$ cat config.mk
export PLATFORM = asap7
export DESIGN_NAME = calc_display_drv
export DESIGN_NICKNAME = d
export VERILOG_FILES = /design/src/rtl/calc_display_drv.sv
export SDC_FILE = /design/constraint.sdc
export NUM_CORES = 1
export LEC_CHECK = 0
export BUFFER_PORTS_ARGS = -buffer_cell BUFx2_ASAP7_75t_R
export CAP_MARGIN = 5
export CORE_UTILIZATION = 30
export CORNER = BC
export DETAILED_ROUTE_END_ITERATION = 7
export PLACE_DENSITY = 0.54
export SLEW_MARGIN = 15
export SYNTH_ARGS = -nofsm -noshare
export SYNTH_HDL_FRONTEND = slang
export SYNTH_SLANG_ARGS = --single-unit
$ cat constraint.sdc
# times in ps, capacitances in fF
create_clock -name clock -period 595 [get_ports clock]
set_input_delay 59.5 -clock clock [delete_from_list [all_inputs] [get_ports clock]]
set_output_delay 59.5 -clock clock [all_outputs]
set_load 5 [all_outputs]
$ cat src/rtl/calc_display_drv.sv
// calc_display_drv: receives the calculator display stream, double-buffers the
// digits (shadow while printing, active once committed) and time-multiplexes
// eight seven-segment digits with leading-zero blanking and an "Erro" screen.
module calc_display_drv #(
  parameter int unsigned REFRESH_DIV   = 100000,
  parameter bit          BLANK_LEADING = 1'b1,
  parameter bit          SEG_ACT_LOW   = 1'b1
) (
  input  logic       clock,
  input  logic       reset,
  input  logic [1:0] status,
  input  logic [3:0] data,
  input  logic [3:0] pos,
  output logic [7:0] an,
  output logic [7:0] seg,
  output logic       frame_done,
  output logic       err
);

  typedef enum logic [1:0] {
    ST_ERROR = 2'b00,
    ST_BUSY  = 2'b01,
    ST_READY = 2'b10,
    ST_PRINT = 2'b11
  } status_e;

  localparam int unsigned CW       = $clog2(REFRESH_DIV);
  localparam logic [7:0]  OFF_MASK = SEG_ACT_LOW ? '1 : '0;

  status_e          st;
  status_e          status_q;
  logic             frame_start;
  logic             commit;
  logic [7:0][3:0]  shadow;
  logic [7:0][3:0]  shadow_d;
  logic [7:0][3:0]  active;

  logic [CW-1:0]    cnt;
  logic [2:0]       idx;
  logic             wrap;

  logic [3:0]       digit;
  logic             upper_zero;
  logic [6:0]       pat;
  logic [7:0]       an_sel;

  assign st          = status_e'(status);
  assign frame_start = (st == ST_PRINT) && (status_q != ST_PRINT);
  assign commit      = (status_q == ST_PRINT) && (st == ST_READY);
  assign wrap        = (cnt == CW'(REFRESH_DIV - 1));

  // Shadow update: clear on frame start before the write so stale digits vanish
  always_comb begin
    shadow_d = shadow;
    if (st == ST_PRINT) begin
      if (frame_start) begin
        shadow_d = '0;
      end
      if (!pos[3]) begin
        shadow_d[pos[2:0]] = data;
      end
    end
  end

  // Stream registers: status history, buffers, commit pulse and error flag
  always_ff @(posedge clock or posedge reset) begin
    if (reset) begin
      status_q   <= ST_ERROR;
      shadow     <= '0;
      active     <= '0;
      frame_done <= 1'b0;
      err        <= 1'b0;
    end else begin
      status_q   <= st;
      shadow     <= shadow_d;
      frame_done <= commit;
      if (commit) begin
        active <= shadow;
        err    <= 1'b0;
      end else if (st == ST_ERROR) begin
        err <= 1'b1;
      end
    end
  end

  // Refresh divider and digit scan index
  always_ff @(posedge clock or posedge reset) begin
    if (reset) begin
      cnt <= '0;
      idx <= '0;
    end else if (wrap) begin
      cnt <= '0;
      idx <= idx + 3'd1;
    end else begin
      cnt <= cnt + 1'b1;
    end
  end

  // Segment pattern for the currently scanned digit (active-high gfedcba)
  always_comb begin
    digit      = active[idx];
    upper_zero = ((active >> {idx, 2'b00}) == '0);
    pat        = '0;
    an_sel     = 8'd1 << idx;
    if (err) begin
      case (idx)
        3'd0:       pat = 7'h5C;
        3'd1, 3'd2: pat = 7'h50;
        3'd3:       pat = 7'h79;
        default:    pat = '0;
      endcase
    end else begin
      case (digit)
        4'd0:    pat = 7'h3F;
        4'd1:    pat = 7'h06;
        4'd2:    pat = 7'h5B;
        4'd3:    pat = 7'h4F;
        4'd4:    pat = 7'h66;
        4'd5:    pat = 7'h6D;
        4'd6:    pat = 7'h7D;
        4'd7:    pat = 7'h07;
        4'd8:    pat = 7'h7F;
        4'd9:    pat = 7'h6F;
        default: pat = '0;
      endcase
      if (BLANK_LEADING && (idx != 3'd0) && upper_zero) begin
        pat = '0;
      end
    end
  end

  // Registered board outputs, polarity applied last
  always_ff @(posedge clock or posedge reset) begin
    if (reset) begin
      an  <= OFF_MASK;
      seg <= OFF_MASK;
    end else begin
      an  <= an_sel ^ OFF_MASK;
      seg <= {1'b0, pat} ^ OFF_MASK;
    end
  end

endmodule

Word-level counts from Yosys, hierarchy flattened. Memories as Yosys holds them, arrays and structs flattened. Index checks and enable logic that the tools add are counted.

Add/subtract/negate cells: 2. Magnitude comparators: 3. Eq/ne operators: 8. Shift operators: 2. Multiplexer cells: 14. Bitwise operators: 2. Reductions and logical operators: 10.

Operator list (number): $mux 32 (3); $bwmux 32 (1); $logic_not 32->1 (1); $shr 32x5->32 (1); $pmux 7 s3 (1); $add 17x1->17 const B (1); $eq 17x17->1 const B (1); $mux 17 (1); $mux 7 (2); $bmux 4 s3 (1); $demux 4 s3 (1); $lt 3x4->1 const B (2); $mux 4 (2); $not 7->8 (1); $not 8->8 (1); $shl 1x3->8 const A (1); $eq 2x2->1 const B (3); $eq 3x2->1 const B (2); $logic_and 1x1->1 (4); $add 3x1->3 const B (1); $eq 3x1->1 const B (1); $ge 3x1->1 const B (1); $logic_not 3->1 (1); $reduce_bool 3->1 (1); 5 further kinds (6).

Register bits: 104. Bits in read-only memories: 112. Input port bits: 12. Output and inout port bits: 18. Logic and storage cells: 65. Memories: 1.

Memory list: (name not given) (depth 16, width 7, read ports 1, clocked after Yosys merged registers in 0, wr ports 0, RTL line 113) `case (digit)`.

Depth between registers and ports, before layout. Gate-level depths: netlist (run 1).

Depth in word-level cells: 6. Gate-level depth with buffers: 9. Mapped depth without buffers: 7.

Worst setup path after synthesis (run 1). No wires, ideal clock.

Kind: register to register. Start point: register cnt[0]. End point: register cnt[15]. Setup time: 14.6 ps. Data arrival time: 255.0 ps. Data required time: 580.4 ps. Setup slack: 325.3 ps. Stages on the path, launching flop included: 8. Buffers on the path: 0. Clock period less this slack: 269.7 ps. Path through: DFFASRHQNx1 -> OR5x1 -> OR3x2 -> OR4x2 -> OR5x1 -> OR2x2 -> XNOR2x2 -> AND2x2.

Longest elaborated chain between the ends: 2. Elaborated cells between the ends (all ways): 3. Those cells by class: 1 x add/sub; 1 x eq/ne; 1 x mux.

RTL lines: start: declaration (RTL line 38) `logic [CW-1:0] cnt;`; start signal: assignment (RTL line 95) `cnt <= cnt + 1'b1;`; $add 17x1->17 or $eq 17x17->1 (tied branches) (RTL line 95, 50); $mux 17 (*) (RTL line 91) `end else if (wrap) begin`.

Mark *: on every way between the ends. The rest lies on a longest branch, timed or not. A chain may end at the register's enable or synchronous reset.

Final worst setup path (run 1).
Start point: register idx[0]. End point: register seg[4].

Longest elaborated chain between the ends: 6. Elaborated cells between the ends (all ways): 16. Those cells by class: 3 x eq/ne; 1 x shift; 5 x mux; 1 x bitwise; 5 x reduce/logical; 1 x memory.

RTL lines: start: declaration (RTL line 39) `logic [2:0] idx;`; start signal: assignment (RTL line 93) `idx <= idx + 3'd1;`; $bmux 4 s3 or $shr 32x5->32 (tied branches) (RTL line 101, 102); $mux 4 (implied by the code) or $logic_not 32->1 (tied branches) (RTL line 101, 102); $mem_v2 16x7 or $logic_and 1x1->1 (tied branches); $mux 7 (RTL line 126) `if (BLANK_LEADING && (idx != 3'd0) && upper_zero) begin`; $mux 7 (*) (RTL line 105) `if (err) begin`; $not 7->8 (no source line) (*); end signal: assignment (RTL line 139) `seg <= {1'b0, pat} ^ OFF_MASK;`; end: declaration (RTL line 15) `output logic [7:0] seg,`.

Mark *: on every way between the ends. The rest lies on a longest branch, timed or not. The select of a mux whose other input is x is not followed.

==> results.sh, run 1 <==
export IMPL_status="completed"
export IMPL_synth_top_cells_by_count="103 x DFFASRHQNx1, 69 x INVx1, 43 x NAND2x1, 31 x OA21x2"
export IMPL_m3_length_um=695
export IMPL_ant_nets=0
export IMPL_m2_length_um=633
export IMPL_placed_cell_area_um2=82.7
export IMPL_postCtsSetupBuffers=0
export IMPL_layoutNonFillerInstCount=728
export IMPL_grt_use_total_pct=5.53
export IMPL_arrival_ps=412
export IMPL_final_max_slew_viol_count=0
export IMPL_dieHeight_um=17.7
export IMPL_cts_tree="built"
export IMPL_peakVddDrop_uv=2000
export IMPL_grt_pass1_vias=4334
export IMPL_ys_warn_count=1
export IMPL_fmax_mhz=2650
export IMPL_wl_per_cell_um=1.94
export IMPL_setup_viol=0
export IMPL_yosys_area_top_type_share_pct=52.6
export IMPL_drt_iter0_markers=103
export IMPL_end_kind="register"
export IMPL_yosysMostFrequentCell="DFFASRHQNx1"
export IMPL_wirelength_um=1420
export IMPL_final_area_um2=84.9
export IMPL_cts_made_buffers=9
export IMPL_setup_tns_final_ps=0
export IMPL_clk_latency_ps=52
export IMPL_finalCriticalPeriod_ps=377
export IMPL_dieArea_um2=315
export IMPL_num_vias=4800
export IMPL_worst_setup_path_start_kind="register"
export IMPL_reg2reg_from="idx[0]"
export IMPL_cts_htree_levels=3
export IMPL_max_slew_margin_pct=22.2
export IMPL_yosys_area_top_type="DFFASRHQNx1"
export IMPL_drc=0
export IMPL_rsz0062_at_grt="no"
export IMPL_p_leak_uw=0.0382
export IMPL_rr_worst_depth=7
export IMPL_drive_gt1_share_pct=23.3
export IMPL_synth_flop_cell="DFFASRHQNx1"
export IMPL_start_util_pct=30.8
export IMPL_multiInputGateArea_um2=30.5
export IMPL_rows=57
export IMPL_wl_m4_um=70
export IMPL_max_slew_worst_pin_slew_ps=249
export IMPL_crit_path_max_fanout=25
export IMPL_worst_setup_path_type="register to register"
export IMPL_grt_overflow_total=0
export IMPL_ys_async_sr_fraction_pct=100
export IMPL_io_pins=30
export IMPL_cts_sinks=103
export IMPL_die_width_um=17.7
export IMPL_r2r_slack_ps=218
export IMPL_post_route_period_util_pct=63.3
export IMPL_required_ps=630
export IMPL_hold_violations=0
export IMPL_hp_class="input pin to register"
export IMPL_viasPerCell=6.59
export IMPL_cts_clk_slew_worst_paths_ps=24
export IMPL_cts_root_buf="BUFx4"
export IMPL_final_seq_area_um2=39.0
export IMPL_hold_slack_ps=6.98
export IMPL_cp_endpoint="seg[4]"
export IMPL_syn_inst=488
export IMPL_dr_pass1_iters=4
export IMPL_grt_pass1_wl_um=2290
export IMPL_synth_area_leaders="DFFASRHQNx1 53%, NAND2x1 5.1%, AO32x1 4.4%"
export IMPL_synth_area_um2=74.3
export IMPL_dp_final_hpwl_um=1020
export IMPL_power_density_mw_per_mm2=6210
export IMPL_worstHoldStart="status[1]"
export IMPL_cap_violations=0
export IMPL_syn_avg_cell_area_um2=0.152
export IMPL_clock_path_buffers=2
export IMPL_synth_cell_type_count=34
export IMPL_ys_seq_area_share_pct=52.6
export IMPL_port_buffers=28
export IMPL_finalWorstSetupSlack_ps=218
export IMPL_clock_skew_ps=5.22
export IMPL_min_path_cells=1
export IMPL_fillers=1159
export IMPL_postCtsResizedCells=0
export IMPL_post_place_cells=712
export IMPL_nets=621
export IMPL_routabilityCongestion=0.538
export IMPL_antenna_cells=0
export IMPL_ys_seq_elements=103
export IMPL_grt_max_degree=64
export IMPL_area_delta_synth_final_pct=14.3
export IMPL_place_ws_ps=229
export IMPL_core_um2=241
export IMPL_startpoint="idx[0]"
export IMPL_rr_endpoint="seg[4]"
export IMPL_holdBufCountCts=0
power breakdown:
group | switching, uW | total, uW | leakage [uW] | internal (uW)
clock network | 95.8 | 159 | 0.00151 | 62.8
logic | 66.1 | 126 | 0.0253 | 60.2
registers | 25.4 | 243 | 0.0115 | 217
cell families (layout without fill, tap and decap cells):
family                    count (synthesis)  count (layout)  share of synthesized area [%]
other                                     1             104                         0.0589
xor gates and xnor gates                 12              12                           2.59
DFF                                     103             103                           52.6
and+or+nand+nor                         136             136                           16.7
buffers and inverters                    92             115                           6.32
AOI/OAI and AO/OA                       144             144                           21.8
flip-flops by register name, indices dropped and copies added (netlist names):
name and count:
active 32, shadow 32, cnt 17, an 8, seg 7, idx 3
status_q 2, err 1, frame_done 1
final cells by class:
type	count	area share, %
flip-flops and latches	103	46.0
multi-input cells	292	35.9
tie cells	104	5.36
well taps	114	3.91
inverters	69	3.57
repair buffers	30	2.61
clock buffers	11	1.56
clock inverters	5	1.08
per-stage QoR:
stage	utilization (%)	total power [uW]
after floorplan	-	355
after global placement	34.3	375
after detailed placement	34.3	375
after CTS	35.2	531
after global routing	35.2	547
final	35.2	528
per-layer routing:
layer	track usage [%]	share of wire (%)
M7	0	0
M6	0	0
M5	1.03	1.1
M4	1.56	4.9
M3	10.6	49
M2	13.9	45
layout by cell type (no fill, tap or decap), types with 4 or more instances in the layout:
cell type      n
NAND2x1       43
AND2x2        29
NOR2x1         9
TIEHIx1      104
BUFx2         28
AND4x1        11
XNOR2x2        6
OAI22x1        4
OA21x2        31
OR2x2          4
OA211x2        8
AO32x1        28
OAI21x1       12
BUFx4          9
OR3x1         10
INVx1         68
DFFASRHQNx1  103
AOI21x1       17
XOR2x2         6
AOI22x1        7
AND3x1        17
AO21x1        29
worst max-delay path: stages (launching register included):
cell,delay (ps)
DFFASRHQNx1,94
INVx1,86
NAND2x1,29
OA222x2,29
AOI21x1,23
OR5x1,49
OA21x2,27
AOI22x1,13
worst min-delay path by stage:
stage | end
after floorplan | shadow[0]
after global placement | shadow[2]
after detailed placement | shadow[3]
after CTS | status_q[1]
after global routing | status_q[1]
final | status_q[1]
Power figures use the tool's default switching activity.
==> run 2: changes to the inputs <==
- PLACE_DENSITY: 0.54 -> 0.56
- clock period: 595 -> 330 ps (I/O delays scaled with it)
==> results.sh, run 2 (synthesis gave the netlist of run 1 again) <==
export IMPL_grt_pass1_wl_um=2220
export IMPL_cap_violations=0
export IMPL_status="completed"
export IMPL_setup_viol=0
export IMPL_clock_path_buffers=2
export IMPL_start_util_pct=30.8
export IMPL_m3_length_um=674
export IMPL_die_width_um=17.7
export IMPL_peakVddDrop_uv=3110
export IMPL_finalCriticalPeriod_ps=283
export IMPL_p_leak_uw=0.0394
export IMPL_grt_pass1_vias=4289
export IMPL_cts_root_buf="BUFx4"
export IMPL_drive_gt1_share_pct=24.9
export IMPL_wl_m4_um=80
export IMPL_grt_use_total_pct=5.39
export IMPL_clock_skew_ps=4.75
export IMPL_dp_final_hpwl_um=1020
export IMPL_intPower_uw=592
export IMPL_cts_sinks=103
export IMPL_final_area_um2=86.4
export IMPL_drc=0
export IMPL_r2r_slack_ps=47
export IMPL_final_seq_area_um2=39.0
export IMPL_reg2reg_from="cnt[0]"
export IMPL_rr_worst_depth=7
export IMPL_hold_slack_ps=3.83
export IMPL_worstHoldStart="data[2]"
export IMPL_post_place_cells=720
export IMPL_pwr_share_comb_pct=24.6
export IMPL_nets=634
export IMPL_pwr_share_seq_pct=46.2
export IMPL_placed_cell_area_um2=83.5
export IMPL_viasPerCell=6.52
export IMPL_crit_path_max_fanout=5
export IMPL_swShare_pct=37.1
export IMPL_antenna_cells=0
export IMPL_fillers=1151
export IMPL_power_density_mw_per_mm2=10900
export IMPL_dieArea_um2=315
export IMPL_clockPowerShare_pct=29.2
export IMPL_worst_setup_path_type="register to register"
export IMPL_m2_length_um=611
export IMPL_worst_setup_path_start_kind="register"
export IMPL_dr_pass1_iters=3
export IMPL_hp_class="input pin to register"
export IMPL_cts_clk_slew_worst_paths_ps=27
export IMPL_postCtsSetupBuffers=0
export IMPL_final_cell_mix="104 x TIEHIx1, 103 x DFFASRHQNx1, 68 x INVx1"
export IMPL_end_kind="register"
export IMPL_rr_endpoint="cnt[15]"
export IMPL_grt_overflow_total=0
export IMPL_grt_max_degree=56
export IMPL_final_common_cell="TIEHIx1"
export IMPL_drt_iter0_markers=93
export IMPL_num_vias=4831
export IMPL_layoutNonFillerInstCount=741
export IMPL_fmax_mhz=3530
export IMPL_holdPathEnd="shadow[18]"
export IMPL_area_delta_synth_final_pct=16.3
export IMPL_reg_top3="active: 32 flops, shadow: 32 flops, cnt: 17 flops"
export IMPL_rows=57
export IMPL_cts_tree="built"
export IMPL_routabilityCongestion=0.556
export IMPL_final_max_slew_viol_count=0
export IMPL_required_ps=369
export IMPL_core_um2=241
export IMPL_max_slew_worst_pin_slew_ps=144
export IMPL_dieHeight_um=17.7
export IMPL_rsz0062_at_grt="no"
export IMPL_fin_total_pwr_uw=941
export IMPL_cts_made_buffers=9
export IMPL_post_route_period_util_pct=85.8
export IMPL_io_pins=30
export IMPL_min_path_cells=2
export IMPL_holdBufCountCts=4
export IMPL_postCtsResizedCells=0
export IMPL_setup_tns_final_ps=0
export IMPL_ant_nets=0
export IMPL_hold_violations=0
export IMPL_multiInputGateArea_um2=30.5
export IMPL_cts_htree_levels=3
export IMPL_switching_power_uw=349
export IMPL_port_buffers=28
export IMPL_arrival_ps=323
export IMPL_clk_latency_ps=52
export IMPL_wl_per_cell_um=1.87
export IMPL_wirelength_um=1380
export IMPL_max_slew_margin_pct=55.1
## run 2: changes by cell type in the layout (fill, tap and decap cells not counted), sizes merged
cell	delta
CKINVDC	+2
BUF	+11
## run 2: worst max-delay path by stage
stage               cells after the start   start      end  slack (ps)
finish                                  7  cnt[0]  cnt[15]          47
CTS                                     7  cnt[0]  cnt[15]          46
global route                            7  cnt[0]  cnt[15]          41
floorplan                               1   reset    an[0]          12
detailed placement                      7  cnt[0]  cnt[15]          50
global placement                        7  cnt[0]  cnt[15]          54
## run 2: power groups by stage
stage	registers (uW)	logic, uW	clock network [uW]
5_1_grt	439	243	293
3_3_place_gp	447	228	0
2_1_floorplan	438	201	0
6_report	435	231	274
3_5_place_dp	447	230	0
4_1_cts	436	231	280
## run 2: final cells by class
cell class              count  area share, %
multi-input cells         292           35.3
clock inverters             7           1.91
tie cells                 104           5.26
well taps                 114           3.85
clock buffers               9           1.06
repair buffers             43           3.93
flip-flops and latches    103           45.2
inverters                  69           3.51
## run 2: metrics by stage
stage                     setup WS, ps  utilization (%)
after global routing              40.6             35.9
after CTS                         46.3             35.8
final                             46.9             35.9
after floorplan                   11.8                -
after global placement            54.3             34.6
after detailed placement          50.2             34.6
## run 2: worst max-delay path, cell delays in order (launching register included)
cell and delay (ps):
DFFASRHQNx1 58, OR5x1 43, OR3x2 31, OR4x2 39
OR5x1 40, OR2x2 23, XNOR2x2 21, AND2x2 14
## run 2: metal layers
| layer | global-route usage [%] | up-vias | share of wire (%) |
|---|---|---|---|
| M3 | 10.2 | 184 | 49 |
| M1 | - | 1845 | - |
| M2 | 13.5 | 2789 | 44 |
| M5 | 1.10 | 0 | 1.2 |
| M6 | 0 | 0 | 0 |
| M4 | 1.61 | 13 | 5.8 |
| M7 | 0 | - | 0 |
==> run 3: changes to the inputs <==
==> constraint.sdc (replaced) <==
# times in ps, capacitances in fF
create_clock -name clock -period 330 [get_ports clock]
set_input_delay 66 -clock clock [delete_from_list [all_inputs] [get_ports clock]]
set_output_delay 66 -clock clock [all_outputs]
set_load 5 [all_outputs]
==> results.sh, run 3 (synthesis gave the netlist of run 1 again) <==
export IMPL_final_seq_area_um2=39.0
export IMPL_critical_path_cell_chain="OR5x1 > OR3x2 > OR4x2 > OR5x1 > OR2x2 > XNOR2x2 > AND2x2"
export IMPL_holdPathEnd="status_q[1]"
export IMPL_final_common_cell="TIEHIx1"
export IMPL_holdBufCountCts=0
export IMPL_grt_pass1_wl_um=2180
export IMPL_port_buffers=28
export IMPL_cts_sinks=103
export IMPL_drc=0
export IMPL_finalCriticalPeriod_ps=283
export IMPL_clock_skew_ps=5.25
export IMPL_postCtsResizedCells=0
export IMPL_max_slew_worst_pin_slew_ps=116
export IMPL_min_path_cells=1
export IMPL_wirelength_um=1330
export IMPL_reg_top3="active: 32 flops, shadow: 32 flops, cnt: 17 flops"
export IMPL_core_um2=241
export IMPL_antenna_cells=0
export IMPL_fmax_mhz=3530
export IMPL_p_leak_uw=0.0391
export IMPL_io_pins=30
export IMPL_rows=57
export IMPL_wl_m4_um=78
export IMPL_status="completed"
export IMPL_rr_worst_depth=7
export IMPL_cts_clk_slew_worst_paths_ps=25
export IMPL_fin_util_pct=35.6
export IMPL_worstHoldStart="status[1]"
export IMPL_viasPerCell=6.47
export IMPL_post_route_period_util_pct=85.9
export IMPL_dieArea_um2=315
export IMPL_cp_slowest_cell="DFFASRHQNx1"
export IMPL_r2r_slack_ps=47
export IMPL_setup_tns_final_ps=0
export IMPL_m3_length_um=641
export IMPL_drt_iter0_markers=184
export IMPL_grt_overflow_total=0
export IMPL_crit_path_max_fanout=5
export IMPL_slowest_delay_ps=57
export IMPL_arrival_ps=323
export IMPL_fillers=1150
export IMPL_hold_violations=0
export IMPL_end_kind="register"
export IMPL_worst_setup_path_start_kind="register"
export IMPL_cts_made_buffers=9
export IMPL_dieHeight_um=17.7
export IMPL_clock_path_buffers=2
export IMPL_path_common_cell="OR5x1"
export IMPL_max_slew_margin_pct=63.6
export IMPL_final_cell_mix="104 x TIEHIx1, 103 x DFFASRHQNx1, 68 x INVx1"
export IMPL_grt_max_degree=66
export IMPL_multiInputGateArea_um2=30.5
export IMPL_m2_length_um=589
export IMPL_cts_htree_levels=3
export IMPL_hp_class="input pin to register"
export IMPL_clk_latency_ps=52
export IMPL_area_delta_synth_final_pct=15.4
export IMPL_start_util_pct=30.8
export IMPL_grt_use_total_pct=5.22
export IMPL_reg2reg_from="cnt[0]"
export IMPL_ant_nets=0
export IMPL_rr_endpoint="cnt[15]"
export IMPL_worst_path_buf_inv=0
export IMPL_wl_per_cell_um=1.81
export IMPL_dp_final_hpwl_um=983
export IMPL_final_max_slew_viol_count=0
export IMPL_setup_viol=0
export IMPL_rsz0062_at_grt="no"
export IMPL_worst_setup_path_type="register to register"
export IMPL_cts_tree="built"
export IMPL_routabilityCongestion=0.552
export IMPL_cts_root_buf="BUFx4"
export IMPL_postCtsSetupBuffers=0
export IMPL_cap_violations=0
export IMPL_num_vias=4743
export IMPL_nets=626
export IMPL_grt_pass1_vias=4250
export IMPL_power_density_mw_per_mm2=11100
export IMPL_required_ps=370
export IMPL_dr_pass1_iters=5
export IMPL_die_width_um=17.7
export IMPL_peakVddDrop_uv=3520
export IMPL_crit_family="simple AND/OR/NAND/NOR gates"
export IMPL_drive_gt1_share_pct=23.9
==> run 3: cell types whose count changed in the layout (fill, tap and decap cells not counted), sizes merged <==
cell	before	now
CKINVDC	4	3
INV	72	71
BUF	52	46
==> run 3: stage by stage <==
stage,setup WS (ps),instances,hold WS (ps),power (uW),area (um^2)
finish,46.6,733,13.6,952,85.7
global route,42.5,733,9.92,988,85.7
CTS,48.2,733,12.5,959,85.7
detailed placement,49.5,717,39.9,673,83.2
global placement,53.1,717,39.8,672,83.2
floorplan,60.3,591,36.9,639,78.8
==> run 3: worst max-delay path by stage <==
stage,start,to,slack (ps),cells after the start
after global placement,cnt[0],cnt[15],53,7
after floorplan,cnt[0],cnt[15],60,7
after detailed placement,cnt[0],cnt[15],50,7
after CTS,cnt[0],cnt[15],48,7
final,cnt[0],cnt[15],47,7
after global routing,cnt[0],cnt[15],43,7
==> run 3: worst reg2reg max path, stage delays in order (launching register included) <==
cell,delay [ps]
DFFASRHQNx1,57
OR5x1,44
OR3x2,32
OR4x2,39
OR5x1,41
OR2x2,23
XNOR2x2,21
AND2x2,14
==> run 3: cell type report <==
cell class / count / share of cell area [%]
well taps: 114 / 3.88
multi-input cells: 292 / 35.6
clock buffers: 11 / 1.62
inverters: 69 / 3.54
tie cells: 104 / 5.31
clock inverters: 5 / 1.29
repair buffers: 35 / 3.23
flip-flops and latches: 103 / 45.5
==> run 3: power breakdown <==
| part | internal (uW) | switching, uW | total, uW |
|---|---|---|---|
| sequential | 392 | 43.5 | 435 |
| combinational | 109 | 118 | 227 |
| clock | 120 | 170 | 290 |
==> run 3: metal layers <==
layer  track usage [%]  share of wire [%]
M7                   0                  0
M6                   0                  0
M5                1.10                1.3
M4                1.50                5.9
M3                9.77                 48
M2                13.3                 44
